`config.mk`:
```
export PLATFORM = asap7
export DESIGN_NAME = pc_sequencer
export DESIGN_NICKNAME = d
export VERILOG_FILES = /design/src/rtl/kgp_pc_pkg.sv /design/src/rtl/next_pc_calc.sv /design/src/rtl/pc_sequencer.sv
export SDC_FILE = /design/constraint.sdc
export NUM_CORES = 1
export LEC_CHECK = 0
export ABC_AREA = 0
export BUFFER_PORTS_ARGS = -buffer_cell BUFx2_ASAP7_75t_R
export CAP_MARGIN = 20
export CORE_ASPECT_RATIO = 0.75
export CORE_UTILIZATION = 34
export CORNER = WC
export CTS_CLUSTER_DIAMETER = 25
export DETAILED_ROUTE_END_ITERATION = 16
export GPL_ROUTABILITY_DRIVEN = 1
export GPL_TIMING_DRIVEN = 0
export SYNTH_ARGS = -nofsm -noshare
export SYNTH_HDL_FRONTEND = slang
export SYNTH_SLANG_ARGS = --single-unit
```
`constraint.sdc`:
```
# times in ps, capacitances in fF
create_clock -name clk -period 2360 [get_ports clk]
set_input_delay 0 -clock clk [delete_from_list [all_inputs] [get_ports clk]]
set_output_delay 0 -clock clk [all_outputs]
set_load 2 [all_outputs]
```
`src/rtl/kgp_pc_pkg.sv`:
```
// Shared definitions for the program-counter / fetch sequencer.
//   - PCSel encodings driven by the branch-select stage
//   - sequencer state enumeration
//   - instruction size in bytes
package kgp_pc_pkg;

  localparam logic [1:0] PCSEL_SEQ = 2'b00;  // PC + 4
  localparam logic [1:0] PCSEL_BR  = 2'b01;  // unconditional branch
  localparam logic [1:0] PCSEL_BRC = 2'b11;  // conditional branch, taken
  localparam logic [1:0] PCSEL_JR  = 2'b10;  // register jump

  localparam int INSTR_BYTES = 4;

  typedef enum logic [1:0] {
    ST_FETCH  = 2'b00,
    ST_EXEC   = 2'b01,
    ST_HALTED = 2'b10
  } seq_state_e;

endpackage

```
`src/rtl/next_pc_calc.sv`:
```
// Combinational next-PC computation.
// Ports:
//   i_pc         current PC (byte address)
//   i_pcsel      next-PC select (kgp_pc_pkg PCSEL_* encodings)
//   i_offset     signed branch offset in instruction words
//   i_regtarget  register jump target (byte address)
//   o_next_pc    selected next PC, wraps modulo 2^PC_WIDTH
//   o_misalign   register jump target is not word aligned
module next_pc_calc
  import kgp_pc_pkg::*;
#(
  parameter int PC_WIDTH  = 32,
  parameter int OFF_WIDTH = 26
) (
  input  logic                        i_pc_dummy_unused_guard,
  input  logic        [PC_WIDTH-1:0]  i_pc,
  input  logic        [1:0]           i_pcsel,
  input  logic signed [OFF_WIDTH-1:0] i_offset,
  input  logic        [PC_WIDTH-1:0]  i_regtarget,
  output logic        [PC_WIDTH-1:0]  o_next_pc,
  output logic                        o_misalign
);

  logic        [PC_WIDTH-1:0] w_seq;
  logic signed [PC_WIDTH-1:0] w_off_sx;
  logic        [PC_WIDTH-1:0] w_branch;

  assign w_seq    = i_pc + PC_WIDTH'(INSTR_BYTES);
  // Sized cast of a signed operand sign-extends the word offset.
  assign w_off_sx = PC_WIDTH'(i_offset);
  // Branch targets are relative to the following instruction.
  assign w_branch = w_seq + PC_WIDTH'(w_off_sx <<< 2);

  always_comb begin
    o_next_pc  = w_seq;
    o_misalign = 1'b0;
    case (i_pcsel)
      PCSEL_BR, PCSEL_BRC: o_next_pc = w_branch;
      PCSEL_JR: begin
        o_next_pc  = i_regtarget;
        o_misalign = (i_regtarget[1:0] != 2'b00) | (i_pc_dummy_unused_guard & 1'b0);
      end
      default: o_next_pc = w_seq;
    endcase
  end

endmodule

```
`src/rtl/pc_sequencer.sv`:
```
// Program-counter and instruction-fetch sequencer.
// Takes the PCSel decision for the instruction in flight, fetches the next
// instruction over a req/ack handshake and holds it for the datapath until
// ExecDone. Counts retired instructions and parks in HALTED on a halt
// instruction or a misaligned register jump (sticky Fault).
// Ports:
//   clk, rst                 clock, synchronous active-high reset
//   PCSel/Offset/RegTarget   next-PC controls, sampled only with ExecDone
//   ExecDone, Halt           instruction completion / halt indication
//   IMemReq/IMemAddr         fetch request and address (address == PC)
//   IMemAck/IMemData         fetch response
//   PC, LinkPC               current PC and PC + 4
//   Instr, InstrValid        latched instruction, one-cycle load pulse
//   RetireCount              retired instruction count (wraps)
//   Halted, Fault            stopped status, sticky misalignment fault
module pc_sequencer
  import kgp_pc_pkg::*;
#(
  parameter int                 PC_WIDTH  = 32,
  parameter int                 OFF_WIDTH = 26,
  parameter logic [PC_WIDTH-1:0] RESET_PC  = '0
) (
  input  logic                        clk,
  input  logic                        rst,
  input  logic        [1:0]           PCSel,
  input  logic signed [OFF_WIDTH-1:0] Offset,
  input  logic        [PC_WIDTH-1:0]  RegTarget,
  input  logic                        ExecDone,
  input  logic                        Halt,
  input  logic                        IMemAck,
  input  logic        [31:0]          IMemData,
  output logic                        IMemReq,
  output logic        [PC_WIDTH-1:0]  IMemAddr,
  output logic        [PC_WIDTH-1:0]  PC,
  output logic        [31:0]          Instr,
  output logic                        InstrValid,
  output logic        [PC_WIDTH-1:0]  LinkPC,
  output logic        [31:0]          RetireCount,
  output logic                        Halted,
  output logic                        Fault
);

  seq_state_e          r_state;
  logic [PC_WIDTH-1:0] r_pc;
  logic [31:0]         r_instr;
  logic                r_instr_vld;
  logic [31:0]         r_retire;
  logic                r_halted;
  logic                r_fault;

  logic [PC_WIDTH-1:0] w_next_pc;
  logic                w_misalign;

  next_pc_calc #(
    .PC_WIDTH  (PC_WIDTH),
    .OFF_WIDTH (OFF_WIDTH)
  ) u_next_pc (
    .i_pc_dummy_unused_guard (1'b0),
    .i_pc                    (r_pc),
    .i_pcsel                 (PCSel),
    .i_offset                (Offset),
    .i_regtarget             (RegTarget),
    .o_next_pc               (w_next_pc),
    .o_misalign              (w_misalign)
  );

  always_ff @(posedge clk) begin
    if (rst) begin
      r_state     <= ST_FETCH;
      r_pc        <= RESET_PC;
      r_instr     <= '0;
      r_instr_vld <= 1'b0;
      r_retire    <= '0;
      r_halted    <= 1'b0;
      r_fault     <= 1'b0;
    end else begin
      r_instr_vld <= 1'b0;
      case (r_state)
        ST_FETCH: begin
          if (IMemAck) begin
            r_instr     <= IMemData;
            r_instr_vld <= 1'b1;
            r_state     <= ST_EXEC;
          end
        end
        ST_EXEC: begin
          if (ExecDone) begin
            r_retire <= r_retire + 32'd1;
            // Halt takes priority over a misaligned jump in the same cycle.
            if (Halt) begin
              r_halted <= 1'b1;
              r_state  <= ST_HALTED;
            end else if (w_misalign) begin
              r_fault  <= 1'b1;
              r_halted <= 1'b1;
              r_state  <= ST_HALTED;
            end else begin
              r_pc    <= w_next_pc;
              r_state <= ST_FETCH;
            end
          end
        end
        ST_HALTED: r_halted <= 1'b1;
        default:   r_state  <= ST_FETCH;
      endcase
    end
  end

  // Request is masked while rst is high so no fetch is issued in the reset cycle.
  assign IMemReq     = (r_state == ST_FETCH) && !rst;
  assign IMemAddr    = r_pc;
  assign PC          = r_pc;
  assign LinkPC      = r_pc + PC_WIDTH'(INSTR_BYTES);
  assign Instr       = r_instr;
  assign InstrValid  = r_instr_vld;
  assign RetireCount = r_retire;
  assign Halted      = r_halted;
  assign Fault       = r_fault;

endmodule

```
==> results.ini <==
[status]
outcome = complete, no violations

[critical_path]
crit_arrival_ps = 934
r2r_slack_ps = 1493
crit_path_max_fanout = 6
end_kind = flip-flop
r2r_start = RetireCount[1]$_SDFFE_PP0P_
r2r-end = RetireCount[30]$_SDFFE_PP0P_
crit_start = RetireCount[1]$_SDFFE_PP0P_
crit_required_ps = 2427
cp-start-kind = flip-flop
crit_type = reg -> reg
crit_end = RetireCount[30]$_SDFFE_PP0P_
r2r_cells = 10

[logic_synthesis]
synthCells = 1079
ys_ff_latch = 101
synth-async-reset-ratio = 0
syn_area_um2 = 126
postSynthAreaPerCell_um2 = 0.116
synth.distinct_cells = 43
yosysWarnings = 1
yosysSeqAreaShare = 0.234
syn_nets = 1178
synthFlopType = DFFHQNx1

[clocking]
clk_latency_ps = 87
cts_max_path_buffers = 2
htree_num_levels = 3
clkTransAtPathRegs_ps = 31
cts_buffers = 9
clockRootBuffer = BUFx8
cts_tree = built
clkSinkCount = 101
cts_setup_buffers = 0

[placed_design]
dpl.hpwl_um = 2950
place.gp.congestion = 0.593
place_area_um2 = 148
portBuffers = 259
pre_cts_ws_ps = 1496

[pwr]
p_per_area_nw_per_um2 = 727
p_leak_nw = 2160
peakVddDrop_mv = 0.420
total_power_w = 0.000112

[sta]
fin_setup_tns_ps = 0
worst_slack_ps = 1493
fin_skew_ps = 7.84
hold_violations = 0
final.period_utilization = 0.367
max_freq_ghz = 1.15
slew_viol_final = 0
rsz0062_at_grt = false
setup-violations-final = 0
max-slew-margin-rel = 0.520
worst_slew_pin_slew_ps = 154
min_period_ps = 867

[run]
max_cap_violations = 0

[floorplan]
rows = 61
die-width_um = 24.2
core_area_um2 = 365
die_area_um2 = 451
die_h_um = 18.6
io_pins = 261
initial_core_util = 0.344

[drt]
via_per_inst = 7.34
postRouteAntennaNets = 0
routed-wl-m3_um = 1610
routedWlPerCell_um = 2.44
m4_length_um = 374
drt_iter0_markers = 202
drt_pass1_iterations = 4
drt_wl_total_um = 3700
m2Wirelength_um = 1560
drc = 0
vias = 11200

[grt]
grt_pass1_vias = 10200
grt_max_degree = 20
grt_first_pass_wirelength_um = 5460
global_route.overflow_total = 0
grt_usage = 0.0969

[final_layout]
final_common_cell = BUFx2
layout_common_cells = BUFx2 (445), INVx1 (133), DFFHQNx1 (101)
num_antenna_cells = 0
fin_area_um2 = 155
final_util = 0.424
drive_above_1_share = 0.548
finalNetCount = 1491
area_growth_pct = 23.2

[worst_hold_path]
hp-class = in -> reg

## layout make-up
cell class                 count  area, um^2
clock inverter                 5        1.30
fill                        1930         210
timing repair buffer         302        22.0
sequential                   101        29.5
inverter                     133        5.82
tap                          122        3.56
clock buffer                  11        2.22
buffer                       144        10.5
multi-input combinational    701        79.8
## critical path, cell delays in order (launching register included)
cell and delay [ps]:
DFFHQNx1 103, OR3x1 68, OR5x2 104, OR5x2 104, OR5x2 108, OR5x2 107, OR3x1 63, OR2x2 50
OR3x1 63, XNOR2x2 52, AND2x4 27
## worst min-delay path by stage
stage               slack, ps  cells past startpoint       from                  endpoint
floorplan                  17                      2       Halt        Fault$_SDFFE_PP0P_
global placement           51                      3       Halt        Fault$_SDFFE_PP0P_
detailed placement         53                      3       Halt        Fault$_SDFFE_PP0P_
CTS                       0.2                      4  Offset[1]  IMemAddr[3]$_SDFFE_PP0P_
global route                2                      4  Offset[1]  IMemAddr[3]$_SDFFE_PP0P_
finish                      2                      4  Offset[1]  IMemAddr[3]$_SDFFE_PP0P_
## synth_stat cells, types with 23 or more instances
cell type	count	share of area
OR3x1	42	0.029
AND3x1	50	0.035
OR2x2	23	0.016
NAND2x1	68	0.047
AO21x1	60	0.042
NOR2x1	33	0.023
AND2x2	58	0.040
BUFx2	143	0.083
OA211x2	65	0.060
DFFHQNx1	101	0.23
INVx1	133	0.046
OA21x2	34	0.028
XNOR2x2	53	0.068
## stage by stage
step	hold slack (ps)	instances
after floorplan	16.9	1079
after global placement	51.1	1460
after detailed placement	53.1	1460
after CTS	0.180	1519
after global routing	2.18	1519
final	2.37	1519
## power breakdown
part | internal [W] | switching [W] | total [W]
Combinational | 0.0000168 | 0.0000160 | 0.0000346
Sequential | 0.0000423 | 0.00000140 | 0.0000440
Clock | 0.0000164 | 0.0000173 | 0.0000337
Total | 0.0000755 | 0.0000347 | 0.000112
## cells by family (layout without fill, tap and decap cells)
| group | Yosys count | count (layout) | synth area share |
|---|---|---|---|
| buf+inv | 277 | 595 | 0.130 |
| flops | 101 | 101 | 0.234 |
| xor+xnor | 66 | 66 | 0.0843 |
| compound gates | 272 | 272 | 0.273 |
| simple gates | 344 | 344 | 0.257 |
| fa+ha+maj | 19 | 19 | 0.0210 |
## routing by layer
metal	track usage	vias up	share of wire
M7	0	-	0
M6	0	0	0
M5	0.0265	0	0.042
M4	0.0329	172	0.10
M3	0.181	739	0.43
M2	0.234	5946	0.42
M1	-	4298	-
## flip-flops by register name, summed over array words and instances (netlist names)
signal       cells
IMemAddr        32
Instr           32
RetireCount     32
r_state          2
Fault            1
Halted           1
InstrValid       1
## repair_timing
action                                  4_1_cts  5_1_grt
hold buffers                                 43        0
endpoints found under the hold margin        43        0
gates resized for setup                       0        0
endpoints found under the setup margin        0        0
Power figures use the tool's default switching activity.
